<file path="src/rtl/parking_access_ctrl.sv">
// Parking-lot access controller: occupancy counting, password-gated entry,
// retry lockout and timed gate control with fully registered outputs.
module parking_access_ctrl #(
    parameter int unsigned CAPACITY       = 8,
    parameter int unsigned PW_LEN         = 4,
    parameter int unsigned PW_DIGIT_W     = 3,
    parameter int unsigned MAX_TRIES      = 3,
    parameter int unsigned GATE_CYCLES    = 100000000,
    parameter int unsigned LOCKOUT_CYCLES = 500000000,
    parameter int unsigned TIMEOUT_CYCLES = 1000000000
) (
    input  logic                           clk,
    input  logic                           rst,
    input  logic                           enter_req,
    input  logic                           exit_req,
    input  logic                           pw_valid,
    input  logic [PW_DIGIT_W-1:0]          pw_digit,
    input  logic [PW_LEN*PW_DIGIT_W-1:0]   pw_key,
    output logic [$clog2(CAPACITY+1)-1:0]  count,
    output logic                           full,
    output logic                           empty,
    output logic                           gate_open,
    output logic                           pw_prompt,
    output logic                           pw_fail,
    output logic                           reject,
    output logic                           locked,
    output logic [2:0]                     state
);

    localparam int unsigned CW   = $clog2(CAPACITY + 1);
    localparam int unsigned IW   = (PW_LEN > 1) ? $clog2(PW_LEN) : 1;
    localparam int unsigned TRW  = $clog2(MAX_TRIES + 1);
    localparam int unsigned TM1  = (GATE_CYCLES > LOCKOUT_CYCLES) ? GATE_CYCLES : LOCKOUT_CYCLES;
    localparam int unsigned TMAX = (TM1 > TIMEOUT_CYCLES) ? TM1 : TIMEOUT_CYCLES;
    localparam int unsigned TW   = $clog2(TMAX + 1);

    typedef enum logic [2:0] {
        StIdle    = 3'd0,
        StPwEntry = 3'd1,
        StGateIn  = 3'd2,
        StGateOut = 3'd3,
        StLockout = 3'd4
    } state_e;

    state_e                  state_q, state_d;
    logic [CW-1:0]           count_q, count_d;
    logic [IW-1:0]           idx_q, idx_d;
    logic                    mismatch_q, mismatch_d;
    logic [TRW-1:0]          tries_q, tries_d;
    logic [TW-1:0]           timer_q, timer_d;
    logic                    reject_q, reject_d;
    logic                    pw_fail_q, pw_fail_d;
    logic                    full_q, empty_q, gate_q, prompt_q, locked_q;
    logic [PW_DIGIT_W-1:0]   key_digit;
    logic                    bad_so_far;

    always_comb begin
        key_digit = '0;
        for (int i = 0; i < PW_LEN; i++) begin
            if (idx_q == IW'(i)) key_digit = pw_key[i*PW_DIGIT_W +: PW_DIGIT_W];
        end
    end

    // Sticky mismatch including the digit being strobed this cycle.
    assign bad_so_far = mismatch_q | (pw_digit != key_digit);

    always_comb begin
        state_d    = state_q;
        count_d    = count_q;
        idx_d      = idx_q;
        mismatch_d = mismatch_q;
        tries_d    = tries_q;
        timer_d    = timer_q;
        reject_d   = 1'b0;
        pw_fail_d  = 1'b0;
        case (state_q)
            StIdle: begin
                if (exit_req) begin
                    if (count_q != '0) begin
                        state_d = StGateOut;
                        count_d = count_q - CW'(1);
                        timer_d = '0;
                    end else begin
                        reject_d = 1'b1;
                    end
                end else if (enter_req) begin
                    if (count_q != CW'(CAPACITY)) begin
                        state_d    = StPwEntry;
                        idx_d      = '0;
                        mismatch_d = 1'b0;
                        timer_d    = '0;
                    end else begin
                        reject_d = 1'b1;
                    end
                end
            end
            StPwEntry: begin
                if (pw_valid) begin
                    timer_d    = '0;
                    mismatch_d = bad_so_far;
                    idx_d      = idx_q + IW'(1);
                    if (idx_q == IW'(PW_LEN - 1)) begin
                        if (!bad_so_far) begin
                            state_d = StGateIn;
                            count_d = count_q + CW'(1);
                            tries_d = '0;
                        end else begin
                            pw_fail_d = 1'b1;
                            tries_d   = tries_q + TRW'(1);
                            state_d   = (tries_d == TRW'(MAX_TRIES)) ? StLockout : StIdle;
                        end
                    end
                end else if (timer_q == TW'(TIMEOUT_CYCLES - 1)) begin
                    state_d = StIdle;
                end else begin
                    timer_d = timer_q + TW'(1);
                end
            end
            StGateIn, StGateOut: begin
                if (timer_q == TW'(GATE_CYCLES - 1)) begin
                    state_d = StIdle;
                end else begin
                    timer_d = timer_q + TW'(1);
                end
            end
            StLockout: begin
                if (timer_q == TW'(LOCKOUT_CYCLES - 1)) begin
                    state_d = StIdle;
                    tries_d = '0;
                end else begin
                    timer_d = timer_q + TW'(1);
                end
            end
            default: state_d = StIdle;
        endcase
    end

    always_ff @(posedge clk) begin
        if (!rst) begin
            state_q    <= StIdle;
            count_q    <= '0;
            idx_q      <= '0;
            mismatch_q <= 1'b0;
            tries_q    <= '0;
            timer_q    <= '0;
            reject_q   <= 1'b0;
            pw_fail_q  <= 1'b0;
            full_q     <= 1'b0;
            empty_q    <= 1'b1;
            gate_q     <= 1'b0;
            prompt_q   <= 1'b0;
            locked_q   <= 1'b0;
        end else begin
            state_q    <= state_d;
            count_q    <= count_d;
            idx_q      <= idx_d;
            mismatch_q <= mismatch_d;
            tries_q    <= tries_d;
            timer_q    <= timer_d;
            reject_q   <= reject_d;
            pw_fail_q  <= pw_fail_d;
            full_q     <= (count_d == CW'(CAPACITY));
            empty_q    <= (count_d == '0);
            gate_q     <= (state_d == StGateIn) || (state_d == StGateOut);
            prompt_q   <= (state_d == StPwEntry);
            locked_q   <= (state_d == StLockout);
        end
    end

    assign count     = count_q;
    assign full      = full_q;
    assign empty     = empty_q;
    assign gate_open = gate_q;
    assign pw_prompt = prompt_q;
    assign pw_fail   = pw_fail_q;
    assign reject    = reject_q;
    assign locked    = locked_q;
    assign state     = state_q;

endmodule
</file>
<file path="config.mk">
export PLATFORM = asap7
export DESIGN_NAME = parking_access_ctrl
export DESIGN_NICKNAME = d
export VERILOG_FILES = /design/src/rtl/parking_access_ctrl.sv
export SDC_FILE = /design/constraint.sdc
export NUM_CORES = 1
export LEC_CHECK = 0
export CELL_PAD_IN_SITES_DETAIL_PLACEMENT = 0
export CELL_PAD_IN_SITES_GLOBAL_PLACEMENT = 1
export CORE_ASPECT_RATIO = 1.25
export CORE_MARGIN = 1.2
export CORE_UTILIZATION = 51
export CORNER = TC
export CTS_BUF_LIST = BUFx4_ASAP7_75t_R
export DETAILED_ROUTE_END_ITERATION = 7
export DONT_BUFFER_PORTS = 1
export PLACE_DENSITY_LB_ADDON = 0.08
export SYNTH_ARGS = -nofsm -noshare
export SYNTH_HDL_FRONTEND = slang
export SYNTH_SLANG_ARGS = --single-unit
</file>
<file path="constraint.sdc">
# times in ps, capacitances in fF
create_clock -name clk -period 424 [get_ports clk]
set_clock_uncertainty 15 [all_clocks]
set_input_delay 84.8 -clock clk [delete_from_list [all_inputs] [get_ports clk]]
set_output_delay 84.8 -clock clk [all_outputs]
set_load 0.5 [all_outputs]
</file>
==> results.toml, run 1 <==
[run_status]
status = "completed"

[sta]
whs_ps = 8.79
relSlewSlack_pct = 65.3
max_slew.worst_pin.slew_ps = 111
hold_viol_final = 0
final.setup.tns_ps = 0
post-route-min-period_ps = 400
finalCritPeriodShare_pct = 94.3
fmax_mhz = 2500
setup_viol_count_final = 0
finalMaxSlewViolations = 0
rsz0062_at_grt = "false"

[critical_path]
crit_type = "flop to flop"
critical_path_required_ps = 455
path_max_fanout = 8
slowest_delay_ps = 69
cp.arrival_ps = 431
crit_chain = "OR4x1 > OR4x1 > OR3x1 > AO21x1 > AO21x1 > OR4x1 > XNOR2x2 > AND2x2"
critPathTopFamily = "simple AND/OR/NAND/NOR gates"
critPathBufInv = 0
end_kind = "flop"
cp_slowest_cell = "DFFHQNx1"
worstSetupStartpointType = "flop"
crit_path_frequent_cell = "OR4x1"

[power_and_ir_drop]
power.switching_uw = 98.2
power.total_uw = 308
p_int_uw = 209
power_frac_comb_pct = 29.2
ir_drop_mv = 1.89
p_leak_nw = 38.7
switching_share_pct = 31.9
pwr-share-seq_pct = 48.2
powerDensity_mw_per_mm2 = 7180
pwr-share-clk_pct = 22.5

[route]
ant_nets = 0
first_iter_violations = 66
wl_per_cell_um = 1.82
vias = 2849
dr.pass1.iters = 2
drt-total-wl_um = 741
drc = 0
vias_per_cell = 7.00

[worst_hold_path]
hold_class = "input port to flop"

[synthesis]
synth.distinct_cells = 35
ys_warn_count = 1
syn_inst = 329
netlist_area_um2 = 40.2
syn_avg_cell_area_um2 = 0.122
syn_nets = 349
ys_ff_latch = 47
yosysSeqAreaShare_pct = 34.1

[cts]
cts-root-buf = "BUFx4"
cts_buffers = 5
cts_hold_buf = 0
htreeDepth = 2
clock_sinks = 47
clock_latency_ps = 58
clk_pin_slew_worst_paths_ps = 27
cts_tree = "done"
cts_setup_buffers = 0
cts_resized = 0
cts_buffer_depth = 2

[floorplan]
die_h_um = 12.3
rows = 36
start_util_pct = 52.5
die_area_um2 = 127
dieWidth_um = 10.3
io_pins = 34
core_area_um2 = 76.6

[global_routing]
grt_pass1_wl_um = 1180
grt_max_degree = 31
grt_pass1_vias = 2611
overflow = 0
grt_usage_pct = 6.98

[job]
maxCapViolCount = 0

[cells_and_area]
area_delta_synth_final_pct = 6.60
mostFrequentLayoutCell = "DFFHQNx1"
diodes = 0
drive_gt1_share_pct = 26.6
num-nets-final = 354
regArea_um2 = 13.7
multi_input_area_um2 = 23.3
fill_cells = 436
final_cell_mix = "DFFHQNx1 (47), INVx1 (42), AND3x1 (28)"

[place]
gp_congestion = 0.585
dpl.hpwl_um = 568
io_buffer_count = 0
==> worst register-to-register path, delay by kind of cell (launching register included) <==
family                    cells  stage delay (ps)
and+or+nand+nor               5              211
DFF                           1               69
AOI/OAI and AO/OA             2               61
xor gates and xnor gates      1               33
==> cell type report <==
type | count | share of cell area (%)
clock buffers | 6 | 1.43
multi-input cells | 225 | 54.5
inverters | 42 | 4.29
clock inverters | 2 | 0.272
repair buffers | 13 | 2.65
well taps | 72 | 4.90
flip-flops and latches | 47 | 32.0
==> logic make-up after synthesis <==
kind of cell	count (synthesis)	share of synthesized area, %
simple gates	151	35.0
compound gates	61	17.9
xor+xnor	13	5.22
buf+inv	57	7.83
flops	47	34.1
==> layer usage <==
metal	GRT usage, %	vias up	wire length (um)
M2	13.8	1565	280
M6	0	0	0
M3	15.9	108	397
M5	2.37	0	30
M7	0	-	0
M1	-	1149	-
M4	1.55	27	33
==> synth_stat cells <==
cell type | instances | area [um2]
AO211x2 | 1 | 0.233
AND2x2 | 25 | 2.19
OR5x1 | 3 | 0.350
AOI211x1 | 4 | 0.700
BUFx4f | 3 | 0.350
AND4x2 | 1 | 0.117
OR3x1 | 20 | 1.75
OR4x1 | 8 | 0.816
AOI21x1 | 4 | 0.467
INVx1 | 42 | 1.84
AND3x1 | 28 | 2.45
XNOR2x1 | 1 | 0.175
AND2x4 | 1 | 0.146
OAI21x1 | 16 | 1.87
AOI221x1 | 1 | 0.204
BUFx6f | 1 | 0.146
BUFx3 | 1 | 0.0875
XOR2x2 | 4 | 0.642
XNOR2x2 | 8 | 1.28
NAND2x1 | 21 | 1.84
NOR2x1 | 15 | 1.31
DFFHQNx1 | 47 | 13.7
NAND3x1 | 1 | 0.160
AND3x2 | 2 | 0.204
AND4x1 | 13 | 1.33
BUFx2 | 10 | 0.729
OA211x2 | 10 | 1.17
AND5x1 | 7 | 0.816
AO21x1 | 12 | 1.05
OA21x2 | 9 | 0.919
AO222x2 | 1 | 0.175
NAND2x2 | 1 | 0.146
OR2x2 | 5 | 0.437
AO32x1 | 1 | 0.117
AO221x1 | 2 | 0.292
==> flip-flops by register name, summed over array words and instances, names as in the netlist, 2 cells and up <==
signal,cells
idx_q,2
count,4
timer_q,30
state,2
tries_q,2
==> stage by stage <==
step,cell area (um2),worst slack [ps],cells,util [%]
2_1_floorplan,40.2,51.6,329,-
3_3_place_gp,42.1,27.6,399,55.0
3_5_place_dp,42.1,26.1,399,55.0
4_1_cts,42.9,25.1,407,55.9
5_1_grt,42.9,16.5,407,55.9
6_report,42.9,24.2,407,55.9
==> power by group through the flow <==
stage                     registers, mW  clock network (mW)  logic, mW
after floorplan                   0.154                   0     0.0794
after global placement            0.154                   0     0.0897
after detailed placement          0.154                   0     0.0899
after CTS                         0.148              0.0700     0.0902
after global routing              0.149              0.0740     0.0941
final                             0.148              0.0693     0.0899
==> worst paths after layout <==
kind / start / to / slack, ps / cells after the start
max: timer_q[0]$_SDFFE_PN0P_ / timer_q[22]$_SDFFE_PN0P_ / 24 / 8
min: rst / empty$_SDFF_PN1_ / 9 / 1
max reg2reg: timer_q[0]$_SDFFE_PN0P_ / timer_q[22]$_SDFFE_PN0P_ / 24 / 8
min reg2reg: timer_q[25]$_SDFFE_PN0P_ / timer_q[25]$_SDFFE_PN0P_ / 45 / 1
(Power assumes the default switching activity.)
==> run 2: changes to the inputs <==
- ABC_AREA: default -> 1
- CORE_UTILIZATION: 51 -> 50
- CTS_BUF_LIST: BUFx4_ASAP7_75t_R -> BUFx16f_ASAP7_75t_R
==> results.toml, run 2 <==
[run_status]
status = "completed"

[cells_and_area]
largest-register = "timer_q"
regArea_um2 = 13.7
largest_register_ff_count = 30
fin_util_pct = 54.4
fill_cells = 662
mostFrequentLayoutCell = "INVx1"
multi_input_area_um2 = 37.1
diodes = 0
area_delta_synth_final_pct = 5.49
final_cell_mix = "INVx1 (80), NOR2x1 (59), DFFHQNx1 (47)"
drive_gt1_share_pct = 17.2
num-nets-final = 513

[synthesis]
yosys.area.top_type = "DFFHQNx1"
syn_avg_cell_area_um2 = 0.113
syn_inst = 502
ys_ff_latch = 47
synthFlopType = "DFFHQNx1"
synth_compound_area_share_pct = 22.9
syn_nets = 522
netlist_area_um2 = 56.6
synth_top_cell_area_share_pct = 24.2
yosys.area_share.simple_pct = 38.8
netlist_top_cells_count = "INVx1 (80), NOR2x1 (59), DFFHQNx1 (47), AOI21x1 (41)"
ys_warn_count = 1
synth_comb_area_leader = "simple AND/OR/NAND/NOR gates"
synthXorXnorAreaFrac_pct = 3.97
yosysSeqAreaShare_pct = 24.2
synthAdderAreaFrac_pct = 0
synthTopCellsByArea = "DFFHQNx1 (24%), NOR2x1 (9.1%), AOI21x1 (8.4%)"
synth.distinct_cells = 28
async_flop_share_pct = 0
synth_most_common_cell = "INVx1"

[route]
wl_m2_um = 388
drt-total-wl_um = 1100
vias_per_cell = 6.79
drc = 0
dr.pass1.iters = 3
vias = 3940
first_iter_violations = 78
wl_per_cell_um = 1.90
routed-wl-m4_um = 59
ant_nets = 0
wl_m3_um = 617

[global_routing]
grt_pass1_vias = 3835
m3_usage_pct = 18.6
overflow = 0
grtUsagem4_pct = 2.16
grt_usage_pct = 8.17
grt_max_degree = 24
grt_busiest_layer = "M3"
grt_pass1_wl_um = 1820
gr-usage-m2_pct = 16.0

[floorplan]
dieWidth_um = 11.9
io_pins = 34
die_h_um = 14.3
die_area_um2 = 170
start_util_pct = 51.6
core_area_um2 = 110
rows = 43

[cts]
clock_latency_ps = 43
cts_hold_buf = 0
cts_buffers = 5
cts-root-buf = "BUFx16f"
clock_sinks = 47
cts_setup_buffers = 0
cts_tree = "done"
cts_buffer_depth = 2
cts_resized = 0
clk_pin_slew_worst_paths_ps = 13
htreeDepth = 2

[sta]
setup_viol_count_final = 0
max_slew.worst_pin.slew_ps = 117
finalMaxSlewViolations = 0
rsz0062_at_grt = "false"
final.setup.tns_ps = 0
post-route-min-period_ps = 387
hold_viol_final = 0
finalCritPeriodShare_pct = 91.2
fmax_mhz = 2590
relSlewSlack_pct = 63.4

[critical_path]
cp.arrival_ps = 398
crit_chain = "NOR2x1 > AND2x2 > NAND2x2 > NOR2x1 > INVx1 > NOR3x1 > OR2x2 > OR3x1 > AOI21x1"
crit_type = "flop to flop"
slowest_delay_ps = 66
crit_path_frequent_cell = "NOR2x1"
cp_slowest_cell = "DFFHQNx1"
critPathBufInv = 1
worstSetupStartpointType = "flop"
path_max_fanout = 22
critical_path_required_ps = 435
critPathTopFamily = "simple AND/OR/NAND/NOR gates"
end_kind = "flop"

[place]
gp_congestion = 0.542
io_buffer_count = 0
dpl.hpwl_um = 858

[job]
maxCapViolCount = 0

[power_and_ir_drop]
p_leak_nw = 51.2
powerDensity_mw_per_mm2 = 7610
ir_drop_mv = 3.40

[worst_hold_path]
hold_class = "input port to flop"
-- run 2: changes by cell type in the layout (fill, tap and decap cells not counted), sizes merged, moves of 12 or more --
cell / previous run / this run
NOR2: 15 / 59
INV: 44 / 86
AOI21: 4 / 41
NAND3: 1 / 24
OAI21: 16 / 35
NAND2: 22 / 37
NOR3: 0 / 12
-- run 2: final timing paths --
kind / startpoint / end / slack [ps] / cells past startpoint
setup / recovery: timer_q[0]$_SDFFE_PN0P_ / timer_q[18]$_SDFFE_PN0P_ / 37 / 9
hold / removal: rst / empty$_SDFF_PN1_ / 20 / 1
setup reg to reg: timer_q[0]$_SDFFE_PN0P_ / timer_q[18]$_SDFFE_PN0P_ / 37 / 9
hold reg to reg: timer_q[17]$_SDFFE_PN0P_ / timer_q[17]$_SDFFE_PN0P_ / 62 / 2
-- run 2: power by group --
group          internal, mW  total, mW  switching, mW
logic                0.0496      0.158          0.108
registers             0.144      0.152        0.00803
clock network        0.0859      0.145         0.0587
total                 0.279      0.454          0.175
-- run 2: worst register-to-register path, stage delays in order, from the launching register on --
cell and delay [ps]:
DFFHQNx1 66, NOR2x1 24, AND2x2 35, NAND2x2 29, NOR2x1 26, INVx1 22, NOR3x1 23, OR2x2 66
OR3x1 52, AOI21x1 13
-- run 2: area by class of cell --
cell class | instances | share of cell area, %
inverters | 83 | 6.15
well taps | 86 | 4.20
repair buffers | 9 | 1.32
clock inverters | 3 | 0.488
flip-flops and latches | 47 | 22.9
clock buffers | 5 | 2.69
multi-input cells | 347 | 62.2
-- run 2: through the flow --
step | total power [mW] | hold WS (ps) | area [um2] | std cells | setup WS (ps)
floorplan | 0.303 | 59.0 | 56.6 | 502 | 77.1
global placement | 0.314 | 61.4 | 57.8 | 572 | 43.2
detailed placement | 0.315 | 61.9 | 57.8 | 572 | 42.5
CTS | 0.457 | 20.1 | 59.7 | 580 | 41.6
global route | 0.468 | 19.1 | 59.7 | 580 | 25.8
finish | 0.454 | 19.9 | 59.7 | 580 | 37.3
-- run 2: per-layer routing --
| metal | up-vias | share of wire (%) |
|---|---|---|
| M5 | 0 | 3.4 |
| M4 | 35 | 5.4 |
| M6 | 0 | 0 |
| M3 | 130 | 56 |
| M1 | 1621 | - |
| M2 | 2154 | 35 |
| M7 | - | 0 |
-- run 2: cells by family (layout without fill, tap and decap cells) --
| kind of cell | after synthesis | in the layout |
|---|---|---|
| DFF | 47 | 47 |
| buffers and inverters | 108 | 100 |
| and+or+nand+nor | 216 | 216 |
| xor gates and xnor gates | 14 | 14 |
| AOI/OAI and AO/OA | 117 | 117 |
==> run 3: changes to the inputs <==
- REMOVE_ABC_BUFFERS: default -> 1
- SETUP_SLACK_MARGIN: default -> 50.0
==> results.toml, run 3 (synthesized netlist as in run 2, its figures left out) <==
[cells_and_area]
multi_input_area_um2 = 37.3
mostFrequentLayoutCell = "INVx1"
diodes = 0
num-nets-final = 516
largest-register = "timer_q"
regArea_um2 = 13.8
layout.cells.non_filler = 583
drive_gt1_share_pct = 19.5
final_cell_area_um2 = 60.2
largest_register_ff_count = 30
area_delta_synth_final_pct = 6.39
final_cell_mix = "INVx1 (78), NOR2x1 (58), DFFHQNx1 (43)"
fill_cells = 656

[route]
drt-total-wl_um = 1090
vias_per_cell = 6.87
dr.pass1.iters = 3
first_iter_violations = 55
ant_nets = 0
vias = 4004
drc = 0
wl_per_cell_um = 1.87

[worst_hold_path]
hold_start = "rst"
hold_end = "empty$_SDFF_PN1_"
hold_class = "input port to flop"
hold_depth = 1

[sta]
max_slew.worst_pin.slew_ps = 172
post-route-min-period_ps = 363
fmax_mhz = 2750
final.setup.tns_ps = 0
relSlewSlack_pct = 46.3
finalCritPeriodShare_pct = 85.7
setup_viol_count_final = 0
rsz0062_at_grt = "false"
hold_viol_final = 0
finalMaxSlewViolations = 0

[floorplan]
die_h_um = 14.3
dieWidth_um = 11.9
die_area_um2 = 170
core_area_um2 = 110
start_util_pct = 51.6
rows = 43
io_pins = 34

[critical_path]
reg2reg_depth = 9
crit_path_frequent_cell = "NOR3x1"
critPathBufInv = 2
path_max_fanout = 29
crit_type = "flop to flop"
cp.arrival_ps = 385
rrSetupSlack_ps = 61
cp_slowest_cell = "DFFHQNx1"
worstSetupStartpointType = "flop"
reg2reg_from = "timer_q[20]$_SDFFE_PN0P_"
end_kind = "flop"
critical_path_required_ps = 446
critPathTopFamily = "simple AND/OR/NAND/NOR gates"
r2r-end = "timer_q[17]$_SDFFE_PN0P_"
crit_chain = "INVx1 > NAND2x1 > OR3x1 > OR4x1 > NOR3x1 > NOR3x1 > BUFx8 > AND2x2 > OA21x2"
slowest_delay_ps = 58

[cts]
cts_hold_buf = 0
cts-root-buf = "BUFx16f"
cts_buffers = 5
clk_pin_slew_worst_paths_ps = 14
cts_buffer_depth = 2
cts_tree = "done"
htreeDepth = 2
clock_sinks = 47
clock_latency_ps = 43

[global_routing]
grt_pass1_vias = 3814
overflow = 0
grt_usage_pct = 7.99
grt_max_degree = 30
grt_pass1_wl_um = 1800

[power_and_ir_drop]
powerDensity_mw_per_mm2 = 7490
ir_drop_mv = 2.80
p_leak_nw = 52.5

[place]
place_inst = 571
gp_congestion = 0.509
dpl.hpwl_um = 824
dpl_cell_area_um2 = 57.8
io_buffer_count = 0

[run_status]
status = "completed"

[job]
maxCapViolCount = 0
## run 3: changes by cell type in the layout (fill, tap and decap cells not counted), sizes merged
cell / change
BUF: +3
## run 3: report_power, final
part / internal (mW) / switching, mW
logic: 0.0515 / 0.109
clock network: 0.0836 / 0.0542
registers: 0.144 / 0.00828
total: 0.279 / 0.172
## run 3: what timing repair did
item | in CTS | in global routing
cloned | 0 | 0
setup buffers | 0 | 4
setup endpoints to repair | 5 | 14
resized for setup | 2 | 10
pin swaps | 0 | 0
## run 3: cell type report
cell class,count,share of cell area [%]
inverters,83,6.15
clock buffers,5,2.66
clock inverters,3,0.315
flip-flops and latches,47,22.9
repair buffers,12,1.89
multi-input cells,347,62.0
well taps,86,4.16
## run 3: through the flow
stage	worst slack, ps	util, %	total power, mW	hold slack [ps]
global placement	42.7	52.7	0.314	61.3
finish	60.5	54.9	0.451	29.7
global route	50.5	54.9	0.465	28.2
detailed placement	41.6	52.7	0.314	60.9
CTS	51.1	54.4	0.451	25.7
floorplan	-145	-	0.286	59.2
## run 3: worst register-to-register path: stages, from the launching register on
cell and delay, ps:
DFFHQNx1 58, INVx1 30, NAND2x1 21, OR3x1 39, OR4x1 45, NOR3x1 22
NOR3x1 21, BUFx8 42, AND2x2 41, OA21x2 23
## run 3: worst max path at each step
stage	endpoint	cells after the start	slack, ps	start
5_1_grt	count[0]$_SDFF_PN0_	12	50	idx_q[1]$_SDFFE_PN0P_
4_1_cts	count[0]$_SDFF_PN0_	12	51	idx_q[0]$_SDFFE_PN0P_
3_3_place_gp	timer_q[18]$_SDFFE_PN0P_	9	43	timer_q[0]$_SDFFE_PN0P_
3_5_place_dp	timer_q[18]$_SDFFE_PN0P_	9	42	timer_q[0]$_SDFFE_PN0P_
2_1_floorplan	timer_q[17]$_SDFFE_PN0P_	10	-145	count[1]$_SDFF_PN0_
6_report	timer_q[17]$_SDFFE_PN0P_	9	61	timer_q[20]$_SDFFE_PN0P_
## run 3: per-layer routing
layer	routed length [um]	global-route usage [%]	vias up
M1	-	-	1627
M2	415	16.9	2206
M3	578	17.6	149
M4	71	1.82	22
M5	25	2.02	0
M6	0	0	0
M7	0	0	-
